**src/rtl/cla_nibble_seq_if.sv**
```systemverilog
// Start/busy/done handshake and operand/result bus for cla_nibble_seq.
// The optional subtract control appears only when CLA_SEQ_SUB_EN is defined.
interface cla_nibble_seq_if #(
  parameter int NIBBLES = 4
);
  localparam int WIDTH = 4 * NIBBLES;

  logic             start;
  logic [WIDTH-1:0] A;
  logic [WIDTH-1:0] B;
  logic             CIN;
`ifdef CLA_SEQ_SUB_EN
  logic             sub;
`endif
  logic             busy;
  logic             done;
  logic [WIDTH-1:0] SUM;
  logic             COUT;

`ifdef CLA_SEQ_SUB_EN
  modport master (output start, A, B, CIN, sub, input busy, done, SUM, COUT);
  modport slave  (input start, A, B, CIN, sub, output busy, done, SUM, COUT);
`else
  modport master (output start, A, B, CIN, input busy, done, SUM, COUT);
  modport slave  (input start, A, B, CIN, output busy, done, SUM, COUT);
`endif
endinterface

```
**src/rtl/cla_nibble_seq.sv**
```systemverilog
// Wide adder built by time-sharing one 4-bit CLA slice, least significant nibble first.
// Optional subtract mode is enabled by defining CLA_SEQ_SUB_EN.
module CLA_Adder (
  input  logic [3:0] a_i,
  input  logic [3:0] b_i,
  input  logic       cin_i,
  output logic [3:0] sum_o,
  output logic       cout_o
);
  logic [3:0] gen;
  logic [3:0] prop;
  logic [4:0] carry;

  always_comb begin
    gen      = a_i & b_i;
    prop     = a_i ^ b_i;
    carry[0] = cin_i;
    carry[1] = gen[0] | (prop[0] & cin_i);
    carry[2] = gen[1] | (prop[1] & gen[0]) | (prop[1] & prop[0] & cin_i);
    carry[3] = gen[2] | (prop[2] & gen[1]) | (prop[2] & prop[1] & gen[0])
             | (prop[2] & prop[1] & prop[0] & cin_i);
    carry[4] = gen[3] | (prop[3] & gen[2]) | (prop[3] & prop[2] & gen[1])
             | (prop[3] & prop[2] & prop[1] & gen[0])
             | (prop[3] & prop[2] & prop[1] & prop[0] & cin_i);
    sum_o    = prop ^ carry[3:0];
    cout_o   = carry[4];
  end
endmodule

module cla_nibble_seq #(
  parameter int NIBBLES = 4
) (
  input logic             clk,
  input logic             rst,
  cla_nibble_seq_if.slave bus
);
  localparam int WIDTH = 4 * NIBBLES;
  localparam int CW    = $clog2(NIBBLES);

  typedef enum logic [1:0] {IDLE, RUN, DONE} state_t;

  state_t           state_q;
  logic [WIDTH-1:0] aSh_q;
  logic [WIDTH-1:0] bSh_q;
  logic [WIDTH-5:0] res_q;
  logic             carry_q;
  logic [CW-1:0]    cnt_q;
  logic [WIDTH-1:0] sum_q;
  logic             cout_q;
  logic             busy_q;
  logic             done_q;

  logic [3:0]       sliceSum;
  logic             sliceCout;
  logic [WIDTH-1:0] res_d;
  logic [WIDTH-1:0] bCapture_d;
  logic             carryInit_d;

  CLA_Adder slice (
    .a_i    (aSh_q[3:0]),
    .b_i    (bSh_q[3:0]),
    .cin_i  (carry_q),
    .sum_o  (sliceSum),
    .cout_o (sliceCout)
  );

  // Subtraction reuses the adder as A + ~B + 1, so the inversion and forced carry happen at capture.
  always_comb begin
    res_d = {sliceSum, res_q};
`ifdef CLA_SEQ_SUB_EN
    bCapture_d  = bus.sub ? ~bus.B : bus.B;
    carryInit_d = bus.sub ? 1'b1 : bus.CIN;
`else
    bCapture_d  = bus.B;
    carryInit_d = bus.CIN;
`endif
  end

  always_ff @(posedge clk or posedge rst) begin
    if (rst) begin
      state_q <= IDLE;
      aSh_q   <= '0;
      bSh_q   <= '0;
      res_q   <= '0;
      carry_q <= 1'b0;
      cnt_q   <= '0;
      sum_q   <= '0;
      cout_q  <= 1'b0;
      busy_q  <= 1'b0;
      done_q  <= 1'b0;
    end else begin
      done_q <= 1'b0;
      case (state_q)
        IDLE, DONE: begin
          if (bus.start) begin
            aSh_q   <= bus.A;
            bSh_q   <= bCapture_d;
            carry_q <= carryInit_d;
            cnt_q   <= '0;
            busy_q  <= 1'b1;
            state_q <= RUN;
          end else begin
            state_q <= IDLE;
          end
        end
        RUN: begin
          // Carry only ever chains through carry_q, one nibble per clock.
          aSh_q   <= aSh_q >> 4;
          bSh_q   <= bSh_q >> 4;
          res_q   <= res_d[WIDTH-1:4];
          carry_q <= sliceCout;
          cnt_q   <= cnt_q + CW'(1);
          if (cnt_q == CW'(NIBBLES - 1)) begin
            sum_q   <= res_d;
            cout_q  <= sliceCout;
            busy_q  <= 1'b0;
            done_q  <= 1'b1;
            state_q <= DONE;
          end
        end
        default: begin
          busy_q  <= 1'b0;
          state_q <= IDLE;
        end
      endcase
    end
  end

  assign bus.busy = busy_q;
  assign bus.done = done_q;
  assign bus.SUM  = sum_q;
  assign bus.COUT = cout_q;
endmodule
```
**src/flat_wrapper.sv**
```systemverilog
// flat-port wrapper written by rule: the top's interface ports become plain ports
module cla_nibble_seq_flat 
#(
  parameter int NIBBLES = 4
)
  (clk, rst, bus_start, bus_A, bus_B, bus_CIN, bus_busy, bus_done, bus_SUM, bus_COUT);
  cla_nibble_seq_if #(.NIBBLES(NIBBLES)) bus_i ();
  input logic clk;
  input logic rst;
  input wire logic [$bits(bus_i.start)-1:0] bus_start;
  input wire logic [$bits(bus_i.A)-1:0] bus_A;
  input wire logic [$bits(bus_i.B)-1:0] bus_B;
  input wire logic [$bits(bus_i.CIN)-1:0] bus_CIN;
  output wire logic [$bits(bus_i.busy)-1:0] bus_busy;
  output wire logic [$bits(bus_i.done)-1:0] bus_done;
  output wire logic [$bits(bus_i.SUM)-1:0] bus_SUM;
  output wire logic [$bits(bus_i.COUT)-1:0] bus_COUT;
  assign bus_i.start = bus_start;
  assign bus_i.A = bus_A;
  assign bus_i.B = bus_B;
  assign bus_i.CIN = bus_CIN;
  assign bus_busy = bus_i.busy;
  assign bus_done = bus_i.done;
  assign bus_SUM = bus_i.SUM;
  assign bus_COUT = bus_i.COUT;
  cla_nibble_seq #(.NIBBLES(NIBBLES)) u_core (.clk(clk), .rst(rst), .bus(bus_i));
endmodule
```
**config.mk**
```make
export PLATFORM = ihp-sg13g2
export DESIGN_NAME = cla_nibble_seq_flat
export DESIGN_NICKNAME = d
export VERILOG_FILES = /design/src/rtl/cla_nibble_seq_if.sv /design/src/rtl/cla_nibble_seq.sv /design/src/flat_wrapper.sv
export SDC_FILE = /design/constraint.sdc
export NUM_CORES = 1
export LEC_CHECK = 0
export BUFFER_PORTS_ARGS = -buffer_cell sg13g2_buf_2
export CORE_AREA = 22 22 119 122
export CTS_CLUSTER_SIZE = 7
export DETAILED_ROUTE_END_ITERATION = 10
export DIE_AREA = 0 0 141 144
export MAX_ROUTING_LAYER = Metal4
export PLACE_DENSITY = 0.85
export SYNTH_ARGS = -nofsm -noshare
export SYNTH_HDL_FRONTEND = slang
export SYNTH_SLANG_ARGS = --single-unit
export TNS_END_PERCENT = 50
```
**constraint.sdc**
```tcl
create_clock -name clk -period 2.3 [get_ports clk]
set_clock_uncertainty 0.1 [all_clocks]
set_input_delay 0.115 -clock clk [delete_from_list [all_inputs] [get_ports clk]]
set_output_delay 0.115 -clock clk [all_outputs]
set_load 0.01 [all_outputs]
```
==> results of run 1 <==
==> Yosys cell counts <==
| library cell | count |
|---|---|
| a22oi_1 | 11 |
| mux2_1 | 22 |
| nor2b_2 | 1 |
| dfrbpq_1 | 68 |
| o21ai_1 | 36 |
| buf_4 | 2 |
| a21oi_1 | 27 |
| nor2b_1 | 1 |
| inv_1 | 11 |
| nand2b_1 | 3 |
| a21o_1 | 1 |
| nor2_2 | 1 |
| xnor2_1 | 7 |
| buf_8 | 3 |
| and2_1 | 25 |
| buf_2 | 5 |
| nor2_1 | 8 |
| inv_4 | 1 |
| buf_1 | 6 |
| nand2_2 | 1 |
| xor2_1 | 2 |
| nand2_1 | 34 |
==> worst min-delay path by stage <==
stage	start	end	cells past startpoint
after floorplan	bus_A[12]	u_core.aSh_q[12]	2
after global placement	u_core.bSh_q[11]	u_core.bSh_q[7]	2
after detailed placement	u_core.bSh_q[15]	u_core.bSh_q[11]	2
after CTS	bus_start	u_core.bSh_q[14]	4
after global routing	bus_start	u_core.bSh_q[14]	4
final	bus_start	u_core.bSh_q[14]	4
==> logic make-up (layout without fill, tap and decap cells) <==
kind of cell | after synthesis | in the layout
AO/OA/AOI/OAI | 75 | 75
XOR/XNOR | 9 | 9
buffers and inverters | 28 | 160
flip-flops | 68 | 68
multiplexers | 22 | 22
AND/OR/NAND/NOR | 74 | 74
==> sequential cells by signal, summed over array words and instances (netlist names), 2 cells and up <==
name / cells
u_core.res_q: 12
u_core.aSh_q: 16
u_core.cnt_q: 2
u_core.bSh_q: 16
u_core.state_q: 2
u_core.bus.SUM: 16
==> area by class of cell <==
class | instances | area, sq um | area share, %
Clock inverter | 12 | 65.3 | 0.938
Sequential cell | 68 | 3330 | 47.8
Timing Repair Buffer | 119 | 1270 | 18.2
Multi-Input combinational cell | 180 | 1840 | 26.4
Inverter | 12 | 70.8 | 1.02
Clock buffer | 17 | 392 | 5.63
==> power by group through the flow <==
stage               Sequential, uW  Combinational [uW]  Clock (uW)
floorplan                     2470                 765           0
global placement              2480                1010           0
detailed placement            2500                1050           0
CTS                           2490                1100         878
global route                  2520                1210         932
finish                        2480                1100         868
==> what timing repair did <==
item	CTS	global route
hold endpoints to repair	35	0
resized for setup	0	0
endpoints found under the setup margin	0	0
hold buffers	34	0
==> metal layers <==
metal,share of wire (%),GRT usage [%],up-vias
Metal5,0,-,-
Metal4,2.9,0,0
Metal3,41,9.94,48
Metal1,-,-,1240
Metal2,56,20.3,1066
==> worst reg2reg max path, stage delays in order, from the launching register on <==
cell and delay (ns):
dfrbpq_1 0.21, nor2b_1 0.19, buf_1 0.19, buf_1 0.17, nor2_2 0.08, buf_1 0.17, a22oi_1 0.13, inv_1 0.06
==> through the flow <==
stage          util, %  power [uW]  setup slack, ns
2_1_floorplan        -        3240            0.689
3_3_place_gp      62.8        3490            0.979
3_5_place_dp      62.8        3550            0.933
4_1_cts           73.5        4470            0.921
5_1_grt           73.5        4660            0.743
6_report          73.5        4450            0.880
==> metrics.yaml, run 1 <==
placed_design:
  dpl_cell_area_sq_um: 5950
  io_buffers: 54
  gp_congestion: 0.648
  dpl.hpwl_mm: 7.18
  placed_cells: 345
worst_setup_path:
  rrSetupSlack_ns: 0.88
  path_cells: "nor2b_1, buf_1, buf_1, nor2_2, buf_1, a22oi_1, inv_1"
  crit_path_start_kind: "register"
  crit_path_frequent_cell: "buf_1"
  slowest_delay_ns: 0.21
  endpoint: "u_core.aSh_q[12]"
  rr_endpoint: "u_core.aSh_q[12]"
  cp_data_arrival_time_ns: 1.54
  critPathRequiredTime_ns: 2.42
  r2r-start: "u_core.state_q[0]"
  cp_num_cells: 7
  crit_path_end_kind: "register"
  cpMaxStageDelayCell: "dfrbpq_1"
  path_buf_inv: 4
  ff2ff_path_depth: 7
  critical_path_class: "register to register"
  worstSetupStartpoint: "u_core.state_q[0]"
  critical_path.max_fanout: 8
  cp_top_family: "buffers and inverters"
die:
  io_pins: 55
  fp-row-count: 26
  core_area_sq_um: 9480
  initial_core_util_pct: 57.2
  dieArea_sq_um: 20300
  die_w_microns: 141
  tap_cells: 0
  chipHeight_microns: 144
routing:
  via_count: 2354
  metal4WireLength_microns: 301
  drt-initial-drc-count: 146
  drt_pass1_iterations: 4
  metal3_length_mm: 4.23
  wl_mm: 10.4
  drcViolationCount: 0
  vias_per_cell: 5.77
  routedWlPerCell_microns: 25.5
  postRouteAntennaNets: 0
  metal2_length_mm: 5.87
finish:
  instances_no_fill: 408
  finish.instance_area_sq_um: 6970
  layout_commonest_cell: "dfrbpq_1"
  fin_nets: 434
  drive_gt1_share_pct: 18.4
  n_antenna_cell: 0
  syn2layout_area_growth_pct: 28.4
  fillers: 400
  final_cell_mix: "dfrbpq_1, buf_2, o21ai_1"
power_and_ir_drop:
  pwr-share-seq_pct: 55.8
  p_clk_share_pct: 19.5
  cellPowerDensity_nw_per_um2: 639
  p_sw_share_pct: 24.6
  combPwrFrac_pct: 24.7
  irDropWorstVdd_uv: 4590
  p_leak_uw: 0.214
  intPower_uw: 3360
  p_sw_uw: 1090
synth:
  synth_top_area_cell: "dfrbpq_1"
  synthTopCellsByArea: "dfrbpq_1, mux2_1, o21ai_1, nand2_1, a21oi_1"
  syn_area_sq_um: 5430
  yosys.area_share.xor_xnor_pct: 2.41
  synth_comb_area_leader: "compound AO/OA/AOI/OAI gates"
  syn_avg_cell_area_sq_um: 19.7
  synth.area.mux_share_pct: 7.36
  netlist_instances: 276
  ys_types: 22
  syn_nets: 312
  synth-simple-area-share_pct: 11.1
  yosys_register_bits: 68
  yosys_warnings: 1
  synth_seq_area_share_pct: 61.4
  yosysTopAreaCellShare_pct: 61.4
  synth-compound-area-share_pct: 13.0
hold_path:
  hp-class: "primary input to register"
clock_tree:
  cts_tree: "done"
  cts-htree-levels: 4
  cts-root-buf: "buf_4"
  clk_pin_slew_ns: 0.03
  clkLatencyLatePin_ns: 0.34
  cts_setup_buffers: 0
  clockBufferDepth: 2
  clkSinkCount: 68
  numCtsBuffers: 17
sta:
  maxSlewHeadroom_pct: 89.3
  max_clock_freq_mhz: 704
  finalCriticalPeriod_ns: 1.42
  rsz0062_at_grt: "no"
  post-route-period-util_pct: 61.7
  worstMarginPinSlew_ns: 0.268
  drv_fanout: 1
  hold_viol_final: 0
  hold_ws_ns: 0.0398
  slew_violations: 0
  finalSetupViolations: 0
  tns_ns: 0
global_routing:
  grt_pass1_wl_mm: 16.1
  antenna_found_initial: 0
  grt_max_degree: 17
  grt_pass1_vias: 2363
  overflow: 0
  track_usage_pct: 10.1
run:
  cap_viol_max_count: 0
outcome:
  violations: "fanout limit"
  outcome: "finished, violations left"
No activity file was read; power rests on OpenSTA's default activity.
==> run 2: changes to the inputs <==
Settings changed: CORE_AREA 22 22 119 122 to 22 22 128 131, DIE_AREA 0 0 141 144 to 0 0 150 153, PLACE_DENSITY 0.85 to 0.76.
Clock period 2.3 ns to 1.3 ns, I/O delays scaled along.
==> metrics.yaml, run 2 (synthesized netlist as in run 1, its figures left out) <==
sta:
  drv_fanout: 1  # unchanged
  finalCriticalPeriod_ns: 1.15  # was 1.42 ns
  worstMarginPinSlew_ns: 0.235  # was 0.268 ns
  slew_violations: 0  # unchanged
  rsz0062_at_grt: "no"  # unchanged
  finalSetupViolations: 0  # unchanged
  maxSlewHeadroom_pct: 90.6  # was 89.3%
  tns_ns: 0  # unchanged
  hold_viol_final: 0  # unchanged
  post-route-period-util_pct: 88.1  # was 61.7%
  max_clock_freq_mhz: 873  # was 704 MHz
worst_setup_path:
  rr_endpoint: "u_core.aSh_q[11]"  # was u_core.aSh_q[12]
  ff2ff_path_depth: 5  # was 7
  crit_path_end_kind: "register"  # unchanged
  path_cells: "nor2b_2, buf_1, buf_1, nand2_1, o21ai_1"  # was nor2b_1, buf_1, buf_1, nor2_2, buf_1, a22oi_1, inv_1
  crit_path_start_kind: "register"  # unchanged
  rrSetupSlack_ns: 0.15  # was 0.88 ns
  critical_path.max_fanout: 8  # unchanged
  path_buf_inv: 2  # was 4
  slowest_delay_ns: 0.22  # was 0.21 ns
  crit_path_frequent_cell: "buf_1"  # unchanged
  critical_path_class: "register to register"  # unchanged
  cp_top_family: "buffers and inverters"  # unchanged
  critPathRequiredTime_ns: 1.40  # was 2.42 ns
  cpMaxStageDelayCell: "dfrbpq_1"  # unchanged
  cp_data_arrival_time_ns: 1.24  # was 1.54 ns
  r2r-start: "u_core.state_q[0]"  # unchanged
clock_tree:
  cts-htree-levels: 4  # unchanged
  cts_tree: "done"  # unchanged
  clkLatencyLatePin_ns: 0.33  # was 0.34 ns
  cts_setup_buffers: 0  # unchanged
  clockBufferDepth: 2  # unchanged
  clkSinkCount: 68  # unchanged
  cts-root-buf: "buf_4"  # unchanged
  numCtsBuffers: 17  # unchanged
  clk_pin_slew_ns: 0.03  # about the same
finish:
  syn2layout_area_growth_pct: 30.6  # was 28.4%
  layout_commonest_cell: "dfrbpq_1"  # unchanged
  fillers: 542  # was 400
  finish.instance_area_sq_um: 7090  # was 6970 sq um
  fin_nets: 448  # was 434
  drive_gt1_share_pct: 18.5  # was 18.4%
  final_cell_mix: "dfrbpq_1, buf_2, buf_1"  # was dfrbpq_1, buf_2, o21ai_1
  n_antenna_cell: 0  # unchanged
  fin_util_pct: 63.4  # was 73.5%
routing:
  drcViolationCount: 0  # unchanged
  vias_per_cell: 5.53  # was 5.77
  drt_pass1_iterations: 4  # unchanged
  drt-initial-drc-count: 106  # was 146
  metal4WireLength_microns: 201  # was 301 microns
  metal3_length_mm: 4.37  # was 4.23 mm
  postRouteAntennaNets: 0  # unchanged
  wl_mm: 10.1  # was 10.4 mm
  via_count: 2332  # was 2354
  routedWlPerCell_microns: 24.0  # was 25.5 microns
  metal2_length_mm: 5.57  # was 5.87 mm
hold_path:
  min_path_cells: 4  # unchanged
  hp-class: "primary input to register"  # unchanged
  hp-start: "bus_start"  # unchanged
  whs_endpoint: "u_core.state_q[0]"  # was u_core.bSh_q[14]
placed_design:
  dpl_cell_area_sq_um: 6070  # was 5950 sq um
  io_buffers: 54  # unchanged
  gp_congestion: 0.648  # about the same
  dpl.hpwl_mm: 7.35  # was 7.18 mm
power_and_ir_drop:
  p_leak_uw: 0.313  # was 0.214 uW
  pwr-share-seq_pct: 55.6  # was 55.8%
  intPower_uw: 5980  # was 3360 uW
  combPwrFrac_pct: 24.9  # was 24.7%
  p_clk_share_pct: 19.5  # about the same
  p_sw_uw: 1920  # was 1090 uW
  p_sw_share_pct: 24.3  # was 24.6%
  irDropWorstVdd_uv: 11000  # was 4590 uV
  cellPowerDensity_nw_per_um2: 1120  # was 639 nW/um^2
die:
  die_w_microns: 150  # was 141 microns
  tap_cells: 0  # unchanged
  io_pins: 55  # unchanged
  fp-row-count: 28  # was 26
  dieArea_sq_um: 23000  # was 20300 sq um
  initial_core_util_pct: 48.6  # was 57.2%
  core_area_sq_um: 11200  # was 9480 sq um
  chipHeight_microns: 153  # was 144 microns
outcome:
  outcome: "finished, violations left"  # unchanged
  violations: "fanout limit"  # unchanged
run:
  cap_viol_max_count: 0  # unchanged
global_routing:
  overflow: 0  # unchanged
  track_usage_pct: 8.69  # was 10.1%
  grt_pass1_wl_mm: 16.0  # was 16.1 mm
  antenna_found_initial: 0  # unchanged
  grt_pass1_vias: 2488  # was 2363
  grt_max_degree: 17  # unchanged
==> run 2: cell count changes in the layout (fill, tap and decap cells not counted), sizes merged <==
| cell | change |
|---|---|
| buf | +14 |
==> run 2: area by class of cell <==
cell class | instances | area (sq um) | share of cell area, %
clock buffer | 17 | 392 | 5.53
clock inverter | 12 | 65.3 | 0.922
multi-input combinational | 180 | 1840 | 25.9
inverter | 12 | 72.6 | 1.02
timing repair buffer | 133 | 1390 | 19.6
sequential | 68 | 3330 | 47.0
==> run 2: metal layers <==
| layer | vias up | share of wire [%] | GRT usage, % |
|---|---|---|---|
| Metal2 | 1017 | 55 | 16.1 |
| Metal5 | - | 0 | - |
| Metal3 | 41 | 43 | 9.72 |
| Metal4 | 0 | 2.0 | 0 |
| Metal1 | 1274 | - | - |
==> run 2: timing repair <==
item | 4_1_cts | 5_1_grt
hold buffers | 34 | 0
endpoints found under the setup margin | 0 | 0
gates resized for setup | 0 | 0
hold endpoints to repair | 37 | 0
==> run 2: worst reg2reg max path, stage by stage, from the launching register on <==
cell      delay (ns)
dfrbpq_1        0.22
nor2b_2         0.20
buf_1           0.18
buf_1           0.18
nand2_1         0.08
o21ai_1         0.05
==> run 2: power by group through the flow <==
stage | registers (uW) | clock network (uW) | logic, uW
after floorplan | 4370 | 0 | 1350
after global placement | 4390 | 0 | 1840
after detailed placement | 4430 | 0 | 1910
after CTS | 4400 | 1570 | 1990
after global routing | 4460 | 1660 | 2210
final | 4390 | 1540 | 1970
==> run 2: worst max path at each step <==
stage | depth (start not counted) | end | startpoint
finish | 5 | u_core.aSh_q[11] | u_core.state_q[0]
floorplan | 1 | u_core.aSh_q[0] | rst
global placement | 5 | u_core.aSh_q[8] | u_core.state_q[0]
detailed placement | 5 | u_core.aSh_q[8] | u_core.state_q[0]
CTS | 5 | u_core.aSh_q[8] | u_core.state_q[0]
global route | 5 | u_core.aSh_q[8] | u_core.state_q[0]
==> run 2: metrics by stage <==
stage | setup slack, ns | hold slack (ns) | total power [uW] | cells
after floorplan | 0.336 | 0.0898 | 5720 | 276
after global placement | 0.203 | 0.155 | 6230 | 359
after detailed placement | 0.167 | 0.159 | 6340 | 359
after CTS | 0.155 | 0.0347 | 7960 | 422
after global routing | 0.0487 | 0.0353 | 8320 | 422
final | 0.155 | 0.0295 | 7910 | 422
